**config.mk**
```make
export PLATFORM = asap7
export DESIGN_NAME = crc32_stream_appender
export DESIGN_NICKNAME = d
export VERILOG_FILES = /design/src/rtl/crc32_stream_appender.sv
export SDC_FILE = /design/constraint.sdc
export NUM_CORES = 1
export LEC_CHECK = 0
export BUFFER_PORTS_ARGS = -buffer_cell BUFx2_ASAP7_75t_R
export CAP_MARGIN = 20
export CORE_ASPECT_RATIO = 0.75
export CORE_MARGIN = 2
export CORE_UTILIZATION = 63
export CORNER = BC
export DETAILED_ROUTE_END_ITERATION = 8
export GPL_ROUTABILITY_DRIVEN = 0
export PLACE_DENSITY = 0.87
export SETUP_SLACK_MARGIN = 5.0
export SLEW_MARGIN = 20
export SYNTH_ARGS = -nofsm -noshare
export SYNTH_HDL_FRONTEND = slang
export SYNTH_SLANG_ARGS = --single-unit
export TNS_END_PERCENT = 20
```
**constraint.sdc**
```tcl
# times in ps, capacitances in fF
create_clock -name clk -period 580 [get_ports clk]
set_input_delay 116 -clock clk [delete_from_list [all_inputs] [get_ports clk]]
set_output_delay 116 -clock clk [all_outputs]
set_load 1 [all_outputs]
```
**src/rtl/crc32_stream_appender.sv**
```systemverilog
// Byte-stream framer: forwards payload bytes and appends a CRC-32 (poly 04C11DB7, MSB-first) after each frame.
// Define CRC32_FINAL_INV_EN to invert the final CRC (BZIP2); default leaves it uninverted (MPEG-2).
`timescale 1ns/1ps

// state  | meaning
// PASS   | forwarding payload bytes, CRC accumulating
// APPEND | emitting the four CRC bytes, input stalled
module crc32_stream_appender #(
   parameter logic [31:0] CRC_INIT = 32'hFFFFFFFF
) (
   input  logic        clk,
   input  logic        rst,
   input  logic [7:0]  s_data,
   input  logic        s_valid,
   input  logic        s_last,
   output logic        s_ready,
   output logic [7:0]  m_data,
   output logic        m_valid,
   output logic        m_last,
   input  logic        m_ready,
   output logic [31:0] crc_out,
   output logic        crc_done
);

   typedef enum logic {PASS = 1'b0, APPEND = 1'b1} state_t;

   state_t      state, state_nxt;
   logic [31:0] crc_reg;
   logic [31:0] crc_next;
   logic [31:0] crc_final;
   logic [1:0]  byte_cnt;
   logic [7:0]  crc_byte;
   logic        out_free;
   logic        in_xfer;

   function automatic logic [31:0] crc_step(input logic [31:0] crc, input logic [7:0] d);
      logic [31:0] c;
      logic        fb;
      c = crc;
      for (int i = 7; i >= 0; i--) begin
         fb = c[31] ^ d[i];
         c  = {c[30:0], 1'b0} ^ (fb ? 32'h04C11DB7 : 32'h0000_0000);
      end
      return c;
   endfunction

   assign out_free = !m_valid || m_ready;
   assign in_xfer  = s_valid && s_ready;
   assign crc_next = crc_step(crc_reg, s_data);

   // The final value includes the last payload byte, so it is taken from the stepped CRC.
`ifdef CRC32_FINAL_INV_EN
   assign crc_final = ~crc_next;
`else
   assign crc_final = crc_next;
`endif

   always_ff @(posedge clk) begin
      if (rst) begin
         state <= PASS;
      end else begin
         state <= state_nxt;
      end
   end

   always_comb begin
      state_nxt = state;
      case (state)
         PASS:    if (in_xfer && s_last) state_nxt = APPEND;
         APPEND:  if (out_free && (byte_cnt == 2'd3)) state_nxt = PASS;
         default: state_nxt = PASS;
      endcase
   end

   always_comb begin
      s_ready = (state == PASS) && out_free;
   end

   always_comb begin
      crc_byte = 8'h00;
      case (byte_cnt)
         2'd0: crc_byte = crc_out[31:24];
         2'd1: crc_byte = crc_out[23:16];
         2'd2: crc_byte = crc_out[15:8];
         2'd3: crc_byte = crc_out[7:0];
         default: crc_byte = 8'h00;
      endcase
   end

   always_ff @(posedge clk) begin
      if (rst) begin
         crc_reg  <= CRC_INIT;
         m_data   <= 8'h00;
         m_valid  <= 1'b0;
         m_last   <= 1'b0;
         crc_out  <= 32'h0000_0000;
         crc_done <= 1'b0;
         byte_cnt <= 2'd0;
      end else begin
         crc_done <= 1'b0;
         case (state)
            PASS: begin
               if (in_xfer) begin
                  m_data  <= s_data;
                  m_valid <= 1'b1;
                  m_last  <= 1'b0;
                  crc_reg <= crc_next;
                  if (s_last) begin
                     byte_cnt <= 2'd0;
                     crc_out  <= crc_final;
                     crc_done <= 1'b1;
                  end
               end else if (out_free) begin
                  m_valid <= 1'b0;
                  m_last  <= 1'b0;
               end
            end
            APPEND: begin
               if (out_free) begin
                  m_data   <= crc_byte;
                  m_valid  <= 1'b1;
                  m_last   <= (byte_cnt == 2'd3);
                  byte_cnt <= byte_cnt + 2'd1;
                  if (byte_cnt == 2'd3) begin
                     crc_reg  <= CRC_INIT;
                     byte_cnt <= 2'd0;
                  end
               end
            end
            default: ;
         endcase
      end
   end

endmodule

```
# ---- After elaboration in Yosys (flattened, before gate mapping)
# Index checks and enable logic that the tools add are counted.
dict set report classes {
  n_addsub 1
  eq_ne 8
  mux 32
  bitwise_logic 18
  n_reduce_logical 13
}
# op count
set ops {}
lappend ops {{bitwise XOR 32 x 27 -> 32 bit} 8}
lappend ops {{2-to-1 mux 27 bit} 8}
lappend ops {{2-to-1 mux 32 bit} 3}
lappend ops {{case mux 32 bit (2 select lines)} 1}
lappend ops {{case mux 8 bit (4 select lines)} 1}
lappend ops {{2-to-1 mux 8 bit} 2}
lappend ops {{case mux 8 bit (2 select lines)} 1}
lappend ops {{AND reduction 3 bit} 3}
lappend ops {{2-to-1 mux 1 bit} 8}
lappend ops {{2-to-1 mux 2 bit} 4}
lappend ops {{bitwise XOR 1 bit} 8}
lappend ops {{case mux 1 bit (2 select lines)} 3}
lappend ops {{== test 2 bit (second input constant)} 2}
lappend ops {{logical AND 1 bit} 4}
lappend ops {{inequality test 2 x 1 -> 1 bit (second input constant)} 2}
lappend ops {{inequality test 2 bit (second input constant)} 2}
lappend ops {{case mux 2 bit (2 select lines)} 1}
lappend ops {{AND reduction 2 bit} 2}
lappend ops {{inequality test 3 bit (second input constant)} 1}
lappend ops {{OR reduction 3 bit} 1}
lappend ops {{adder 2 x 1 -> 2 bit (second input constant)} 1}
lappend ops {{== test 2 x 1 -> 1 bit (second input constant)} 1}
lappend ops {{zero test 2 bit} 1}
lappend ops {{inverter 1 bit} 2}
lappend ops {{2 further kinds} 2}
dict set report word_totals {
  regBits 78
  in_bits 13
}

# ---- Logic depth before layout (Yosys ltp)
# Gate-level depths: netlist (run 1).
dict set report logic_depth {
  ltp_word 26
  depth_mapped 7
}

# ---- Worst setup path after synthesis (run 1)
# OpenSTA, ideal clock, no wires.
dict set report synth_path {
  path_type {in2out}
  startpoint {input m_ready}
  endpoint {output s_ready}
  arrival_ps 174.5
  required_ps 464.0
  slack_ps 289.5
  cell_stages 3
  path_buffers 1
  path_cell_list {OR2x2 AND2x2 BUFx2}
}
dict set report synth_via {
  elab_chain_cells 2
}
# item line_no
set synth_lines {}
lappend synth_lines {{start, declared} 20} ;# input logic m_ready,
lappend synth_lines {{logical OR 1 bit} 47} ;# assign out_free = !m_valid || m_ready;
lappend synth_lines {{logical AND 1 bit} 76} ;# s_ready = (state == PASS) && out_free;
lappend synth_lines {{end, declared} 16} ;# output logic s_ready,
# No other way between the ends.

# ---- Final worst setup path (run 1)
# Same ends and word-level chain as after synthesis.

==> qor.csv, run 1 <==
metric,value,unit
crit_chain,BUFx2 -> OR2x2 -> AND2x2 -> BUFx2,
cts_setup_buffers,0,
postRouteAntennaNets,0,
drt_first_pass_iters,4,
drcViolationCount,0,
path_common_cell,BUFx2,
critPathLaunchType,input pin,
finalCritPeriodShare,0.568,
ys_seq_area_frac,0.368,
drive_gt1_frac,0.412,
final.setup.tns,0,ps
start_util,0.651,
hold_path.class,reg2reg,
synth-seq-cells,78,
cp-startpoint,m_ready,
preCtsSetupSlack,230,ps
grt_first_pass_wirelength,1960,um
core_area,94.9,um^2
synth.area.top_cells,"DFFHQNx1, NAND2x1, OA211x2, XNOR2x2, XNOR2x1",
diodes,0,
num_rows,31,
slew-limit-headroom,0.354,
cp_num_cells,4,
layoutNonFillerInstCount,567,
grt_max_degree,60,
numCtsBuffers,9,
rsz0062_at_grt,false,
avgSynthCellArea,0.135,um^2
end_kind,output pin,
peakVddDrop,0.00562,V
timing.rr.start,byte_cnt[1],
min_period,330,ps
area_growth,9.54,%
worstSetupEndpoint,s_ready,
reg2reg_depth,6,
routed_wl,1290,um
grt_overflow,0,
syn_inst,459,
ctsResizeCount,0,
postCtsHoldBufs,0,
layout.nets,513,
synth_nets,472,
yosysTopAreaCell,DFFHQNx1,
htreeDepth,3,
tightest_slew,207,ps
clkSinkCount,78,
ys_async_sr_fraction,0,
root_buffer,BUFx4,
cap_violations,0,
worstSetupPathType,in2out,
cts_tree,built,
fmax,3030,MHz
clk_latency,48,ps
rrSetupSlack,282,ps
vias,4186,
avgRoutedWirePerCell,2.27,um
viasPerCell,7.38,
setup_viol,0,
die_area,194,um^2
die_w,15.4,um
die_y,12.6,um
cp_slowest_cell,AND2x2,
hold_viol_final,0,
yosysUniqueCellTypes,23,
crit_required,464,ps
slowest_delay,35,ps
grt_pass1_vias,3658,
nFillCells,475,
synth.top_cell.area_share,0.368,
syn_area,61.8,um^2
crit_arrival,214,ps
port_buffers,56,
place.detailed.instances,551,
p_leak,0.0455,uW
crit_family,simple AND/OR/NAND/NOR gates,
ys.flop_type,DFFHQNx1,
final_max_slew_viol_count,0,
grt_usage,0.0793,
path_buf_inv,2,
p_per_area,17300,mW/mm^2
worstPathMaxFanout,26,
yosysWarnings,1,
hpwl,973,um
ios,57,
outcome,finished clean,
r2r-end,crc_out[12],
fin_ws,250,ps
first_iter_violations,141,
finalClockSkew,2.76,ps
clk_pin_slew,17,ps
clk_path_buf_depth,2,
[cell type report]
| type | instances | area [um^2] | share of cell area |
|---|---|---|---|
| Multi-Input combinational cell | 300 | 34.4 | 0.509 |
| Sequential cell | 78 | 22.7 | 0.336 |
| Timing Repair Buffer | 62 | 4.78 | 0.0707 |
| Inverter | 49 | 2.16 | 0.0319 |
| Tap cell | 62 | 1.81 | 0.0267 |
| Clock buffer | 14 | 1.57 | 0.0233 |
| Clock inverter | 2 | 0.146 | 0.00216 |
[metrics by stage]
stage,area [um^2],hold slack [ps],utilization,total power [uW]
2_1_floorplan,61.8,43.8,-,945
3_3_place_gp,65.5,46.2,0.690,1030
3_5_place_dp,65.9,46.3,0.695,1040
4_1_cts,67.7,46.9,0.713,1170
5_1_grt,67.7,49.0,0.713,1200
6_report,67.7,47.7,0.713,1170
[report_power, final]
part	total, uW	switching (uW)	internal [uW]
combinational	720	338	382
clock	135	70.3	64.9
sequential	314	31.8	282
total	1170	440	729
[synth_stat cells (2+ instances only)]
library cell   n
OR3x1         24
NAND2x1       70
OA211x2       52
AOI21x1        3
XNOR2x1       26
OR2x2          7
BUFx3          6
AO21x1         9
AO32x1        22
DFFHQNx1      78
AND4x1         2
XOR2x2        13
NOR2x1        11
OAI21x1        2
AO21x2         2
INVx1         48
AND2x2         6
OA21x2        18
BUFx2         26
XNOR2x2       31
[logic make-up (layout without fill, tap and decap cells)]
family	Yosys count	after routing	synth area share
and+or+nand+nor	121	121	0.172
AOI/OAI and AO/OA	108	108	0.195
buffers and inverters	81	127	0.0741
DFF	78	78	0.368
xor gates and xnor gates	71	71	0.191
[how the worst min path moves through the flow]
stage | start | to | slack (ps) | depth (start not counted)
4_1_cts | crc_out[12] | crc_out[12] | 47 | 2
3_5_place_dp | crc_out[12] | crc_out[12] | 46 | 2
2_1_floorplan | crc_out[12] | crc_out[12] | 44 | 2
5_1_grt | crc_out[12] | crc_out[12] | 49 | 2
6_report | crc_out[12] | crc_out[12] | 48 | 2
3_3_place_gp | crc_out[12] | crc_out[12] | 46 | 2
[tightest hold or removal path, delay by kind of cell (launching register included)]
family	cells	cell delay, ps
compound gates	2	21
flops	1	39
[placed cells by master, fill, tap and decap left out, drive strengths merged]
master | Yosys | routed
XNOR2 | 57 | 57
XOR2 | 14 | 14
INV | 49 | 51
AND2 | 6 | 6
AND4 | 2 | 2
AND3 | 1 | 1
OR2 | 7 | 7
AO32 | 22 | 22
NOR2 | 11 | 11
OAI21 | 2 | 2
DFFHQN | 78 | 78
AO21 | 11 | 11
BUF | 32 | 76
NAND2 | 70 | 70
OA211 | 52 | 52
OR3 | 24 | 24
OA21 | 18 | 18
AOI21 | 3 | 3
[per-layer routing]
metal,vias to the layer above,track usage,wire (um)
M3,373,0.145,581
M1,1571,-,-
M6,0,0,0
M2,2197,0.186,459
M4,45,0.0346,206
M5,0,0.0220,39
M7,-,0,0
No activity file was read; power rests on OpenSTA's default activity.
==> run 2: changes to the inputs <==
CORE_UTILIZATION = 59   (was 63)
PLACE_DENSITY = 0.82   (was 0.87)
clock period = 336 ps   (was 580 ps; I/O delays follow)
==> run 2 against run 1 <==
Effect of this change:
- non-clock buffer count rose by 4
- power up 80%
- first-iteration DRC count rose by 13%
- critical path type is now reg2out
- critical endpoint unchanged
==> qor.csv, run 2 (synthesis gave the netlist of run 1 again) <==
metric,value,unit,change
viasPerCell,7.37,,-0.13%
multi_input_area,34.4,um^2,unchanged
ios,57,,unchanged
die_w,15.8,um,+2.5%
postRouteAntennaNets,0,,unchanged
crit_arrival,183,ps,-31 ps
r2r-end,m_data[5],,
end_kind,output pin,,
timing.hold.ws,42.0,ps,-5.70 ps
drcViolationCount,0,,unchanged
p_leak,0.0467,uW,+2.5%
port_buffers,56,,unchanged
p_sw,777,uW,+76%
place.detailed.instances,557,,+1.1%
hold_path.class,in2reg,,
nFillCells,490,,+3.2%
cp_num_cells,3,,-1
grt_pass1_vias,3721,,+1.7%
vias,4225,,+0.93%
min_period,250,ps,
drt_first_pass_iters,4,,unchanged
grt_usage,0.0793,,about the same
hold_viol_final,0,,unchanged
area_growth,11.3,%,
rsz0062_at_grt,false,,
cp_slowest_cell,DFFHQNx1,,
p_sw_frac,0.370,,-0.00674
grt_overflow,0,,unchanged
hpwl,1020,um,+5.0%
cts_tree,built,,
diodes,0,,unchanged
finalCritPeriodShare,0.744,,
path_buf_inv,1,,-1
peakVddDrop,0.00919,V,+64%
cp-startpoint,m_valid,,
grt_max_degree,40,,-33%
slew-limit-headroom,0.637,,+0.283
numCtsBuffers,9,,unchanged
combPwrFrac,0.597,,-0.019
ctsResizeCount,0,,unchanged
clkSinkCount,78,,unchanged
p_per_area,30600,mW/mm^2,+77%
clkPwrFrac,0.146,,+0.030
internal_power,1320,uW,+82%
critPathLaunchType,register,,
timing.rr.start,state,,
core_area,101,um^2,+6.7%
crit_chain,OR2x2 -> AND2x2 -> BUFx2,,
slowest_delay,47,ps,+12 ps
worstSetupEndpoint,s_ready,,
outcome,finished clean,,
power_frac_seq,0.257,,-0.012
die_y,12.9,um,+2.3%
drive_gt1_frac,0.417,,+0.00462
die_area,203,um^2,+4.8%
clk_pin_slew,19,ps,about the same
fmax,4000,MHz,
grt_first_pass_wirelength,2030,um,+3.4%
final.setup.tns,0,ps,unchanged
finalClockSkew,3.37,ps,+0.610 ps
setup_viol,0,,unchanged
crit_family,simple AND/OR/NAND/NOR gates,,
clk_latency,48,ps,about the same
routed_wl,1320,um,+2.9%
final_max_slew_viol_count,0,,unchanged
crit_required,269,ps,-195 ps
num_rows,32,,+3.2%
final_common_cell,DFFHQNx1,,
clk_path_buf_depth,2,,unchanged
worstSetupPathType,reg2out,,
worstPathMaxFanout,26,,unchanged
layout_common_cells,"DFFHQNx1, NAND2x1, BUFx2",,
final_util,0.679,,-0.0339
cap_violations,0,,unchanged
cts_setup_buffers,0,,unchanged
final_area,68.7,um^2,+1.6%
first_iter_violations,159,,+13%
tightest_slew,116,ps,-90.4 ps
layoutNonFillerInstCount,573,,+1.1%
reg2reg_depth,5,,-1
seqCellArea,22.7,um^2,unchanged
root_buffer,BUFx4,,
start_util,0.610,,-0.0407
dpl-instance-area,66.3,um^2,+0.62%
rrSetupSlack,94,ps,-188 ps
avgRoutedWirePerCell,2.31,um,+1.8%
layout.nets,517,,+0.78%
htreeDepth,3,,unchanged
postCtsHoldBufs,0,,unchanged
[run 2: cell count changes in the layout (fill, tap and decap cells not counted), sizes merged]
cell and change:
BUF +4
[run 2: power groups by stage]
stage,registers (uW),logic (uW),clock network [uW]
global route,544,1290,319
global placement,554,1230,0
floorplan,549,1080,0
finish,540,1250,307
CTS,540,1250,309
detailed placement,555,1240,0
[run 2: per-stage QoR]
step | power, uW | setup WS [ps]
floorplan | 1630 | 113
global placement | 1790 | 69.4
detailed placement | 1800 | 66.9
CTS | 2100 | 87.8
global route | 2160 | 79.7
finish | 2100 | 86.2
[run 2: metal layers]
| metal | vias to the layer above | wire (um) | global-route usage |
|---|---|---|---|
| M1 | 1584 | - | - |
| M2 | 2270 | 482 | 0.189 |
| M3 | 333 | 598 | 0.145 |
| M4 | 38 | 198 | 0.0308 |
| M5 | 0 | 44 | 0.0228 |
| M6 | 0 | 0 | 0 |
| M7 | - | 0 | 0 |
[run 2: worst min-delay path by stage]
stage,from,to,slack [ps],depth (start not counted)
after CTS,rst,m_valid,40,2
after detailed placement,crc_out[12],crc_out[12],46,2
after floorplan,crc_out[12],crc_out[12],44,2
after global routing,rst,m_valid,41,2
final,rst,m_valid,42,2
after global placement,crc_out[12],crc_out[12],45,2
[run 2: layout make-up]
type / count / share of cell area
Timing Repair Buffer: 66 / 0.0747
Inverter: 49 / 0.0314
Clock buffer: 14 / 0.0322
Multi-Input combinational cell: 300 / 0.501
Tap cell: 64 / 0.0272
Sequential cell: 78 / 0.331
Clock inverter: 2 / 0.00255
==> run 3: changes to the inputs <==
ABC_AREA = 1   (was unset)
CORE_UTILIZATION = 54   (was 59)
PLACE_DENSITY = 0.79   (was 0.82)
clock period = 215 ps   (was 336 ps; I/O delays follow)
==> run 3 against run 2 <==
Effect of this change:
- via count rose by 11%
- die area rose by 11%
- synthesized area rose by 6.3%
- sequential share of layout area fell by 3.5 points
- clock skew barely moved
- power rose by 34%
- critical path depth rose by 3
- clock-buffer cell count fell by 1
- highest routed layer unchanged
==> qor.csv, run 3 <==
metric,value,unit,change
outcome,finished clean,,
ios,57,,unchanged
synth.area.top_cells,"DFFHQNx1, XOR2x2, OA21x2, AO21x1, AOI21x1",,
drive_gt1_frac,0.448,,+0.0311
rsz0062_at_grt,true,,
postCtsHoldBufs,0,,unchanged
critPathLaunchType,register,,
end_kind,register,,
peakVddDrop,0.00942,V,+2.5%
setup_viol,0,,unchanged
crit_arrival,245,ps,+62 ps
num_rows,34,,+6.3%
cts_tree,built,,
crit_required,255,ps,-14 ps
place.detailed.instances,653,,+17%
synth_nets,512,,+8.5%
die_area,227,um^2,+11%
worstPathMaxFanout,4,,-85%
vias,4702,,+11%
clk_path_buf_depth,2,,unchanged
cts_setup_buffers,0,,unchanged
layout_common_cells,"DFFHQNx1, AO21x1, INVx1",,
synth.top_cell.area_share,0.346,,-0.0219
postRouteAntennaNets,0,,unchanged
grt_pass1_vias,4307,,+16%
hpwl,1140,um,+12%
drt_first_pass_iters,4,,unchanged
synth-seq-cells,78,,unchanged
min_period,205,ps,
avgRoutedWirePerCell,2.20,um,-4.6%
grt_max_degree,44,,+10%
tightest_slew,80.2,ps,-36.1 ps
worstSetupPathType,reg2reg,,
core_area,116,um^2,+15%
yosysUniqueCellTypes,30,,+30%
port_buffers,56,,unchanged
syn_area,65.7,um^2,+6.3%
final_max_slew_viol_count,0,,unchanged
finalCritPeriodShare,0.954,,
ys_async_sr_fraction,0,,unchanged
grt_overflow,0,,unchanged
fin_ws,9.84,ps,-76.3 ps
final_common_cell,DFFHQNx1,,
yosysTopAreaCell,DFFHQNx1,,
die_w,16.7,um,+5.8%
avgSynthCellArea,0.132,um^2,-2.2%
p_leak,0.0499,uW,+7.0%
cap_violations,0,,unchanged
layoutNonFillerInstCount,669,,+17%
finalClockSkew,3.41,ps,+0.0388 ps
hold_viol_final,0,,unchanged
yosysWarnings,1,,unchanged
grt_first_pass_wirelength,2280,um,+13%
area_growth,17.1,%,
syn_inst,499,,+8.7%
layout.nets,609,,+18%
clk_pin_slew,19,ps,about the same
viasPerCell,7.03,,-4.7%
numCtsBuffers,9,,unchanged
preCtsSetupSlack,-4.06,ps,-71.0 ps
drcViolationCount,0,,unchanged
start_util,0.566,,-0.0439
hold_path.class,in2reg,,
ys.flop_type,DFFHQNx1,,
die_y,13.6,um,+5.4%
nFillCells,627,,+28%
ys_seq_area_frac,0.346,,-0.0219
grt_usage,0.0794,,+0.000154
synth_commonest_cells,"DFFHQNx1, AO21x1, INVx1, XOR2x2, OA21x2",,
diodes,0,,unchanged
yosysMostFrequentCell,DFFHQNx1,,
p_per_area,36700,mW/mm^2,+20%
htreeDepth,3,,unchanged
routed_wl,1470,um,+11%
clk_latency,48,ps,about the same
fmax,4870,MHz,
clkSinkCount,78,,unchanged
root_buffer,BUFx4,,
first_iter_violations,89,,-44%
slew-limit-headroom,0.749,,+0.113
==> run 3: changes by cell type in the layout (fill, tap and decap cells not counted), moves of 34 or more <==
cell	delta
OA211x2	-51
BUFx3	+40
OA21x2	+39
XOR2x2	+47
NAND2x1	-34
AO21x1	+57
==> run 3: cell families (layout without fill, tap and decap cells) <==
| family | after synthesis | in the layout | share of synthesized area |
|---|---|---|---|
| compound gates | 194 | 194 | 0.307 |
| xor+xnor | 73 | 73 | 0.179 |
| buf+inv | 91 | 193 | 0.0793 |
| flops | 78 | 78 | 0.346 |
| simple gates | 63 | 63 | 0.0893 |
==> run 3: layer usage <==
layer | vias to the layer above | share of wire | wire length, um | GRT usage
M3 | 337 | 0.41 | 605 | 0.138
M2 | 2505 | 0.41 | 605 | 0.199
M7 | - | 0 | 0 | 0
M4 | 40 | 0.15 | 221 | 0.0283
M1 | 1820 | - | - | -
M5 | 0 | 0.027 | 40 | 0.0232
M6 | 0 | 0 | 0 | 0
==> run 3: per-stage QoR <==
stage	util	power, uW	hold slack (ps)	setup TNS [ps]	area (um^2)
5_1_grt	0.663	2900	12.1	0	76.9
2_1_floorplan	-	1960	44.1	0	65.7
4_1_cts	0.662	2820	13.2	0	76.8
6_report	0.663	2820	14.7	0	76.9
3_3_place_gp	0.644	2390	45.2	-6.54	74.7
3_5_place_dp	0.644	2410	45.5	-27.0	74.7
==> run 3: final timing paths <==
kind | startpoint | endpoint | slack [ps] | cells past startpoint
max reg2reg | crc_reg[31] | crc_reg[6] | 10 | 6
min | s_valid | crc_reg[0] | 15 | 3
min reg2reg | crc_out[18] | crc_out[18] | 46 | 2
max | crc_reg[31] | crc_reg[6] | 10 | 6
==> run 3: layout make-up <==
cell class / instances / area [um^2] / share of cell area
Inverter: 67 / 3.08 / 0.0400
Timing Repair Buffer: 110 / 9.33 / 0.121
Clock buffer: 13 / 1.74 / 0.0226
Tap cell: 68 / 1.98 / 0.0258
Clock inverter: 3 / 0.277 / 0.00360
Sequential cell: 78 / 22.8 / 0.296
Multi-Input combinational cell: 330 / 37.7 / 0.491
==> run 3: report_power, final <==
part	leakage [uW]	internal, uW	switching [uW]
logic	0.0364	902	759
registers	0.0118	680	55.4
clock network	0.00167	215	207
total	0.0499	1800	1020
==> run 3: repair_timing <==
item | CTS | global route
setup endpoints to repair | 1 | 4
pin swaps | 0 | 0
gates resized for setup | 5 | 2
==> run 3: critical path: stages, from the launching register on <==
cell      delay (ps)
DFFHQNx1          48
XOR2x2            32
XOR2x2            31
XOR2x2            34
XOR2x2            24
AO21x1            17
NAND2x1            8
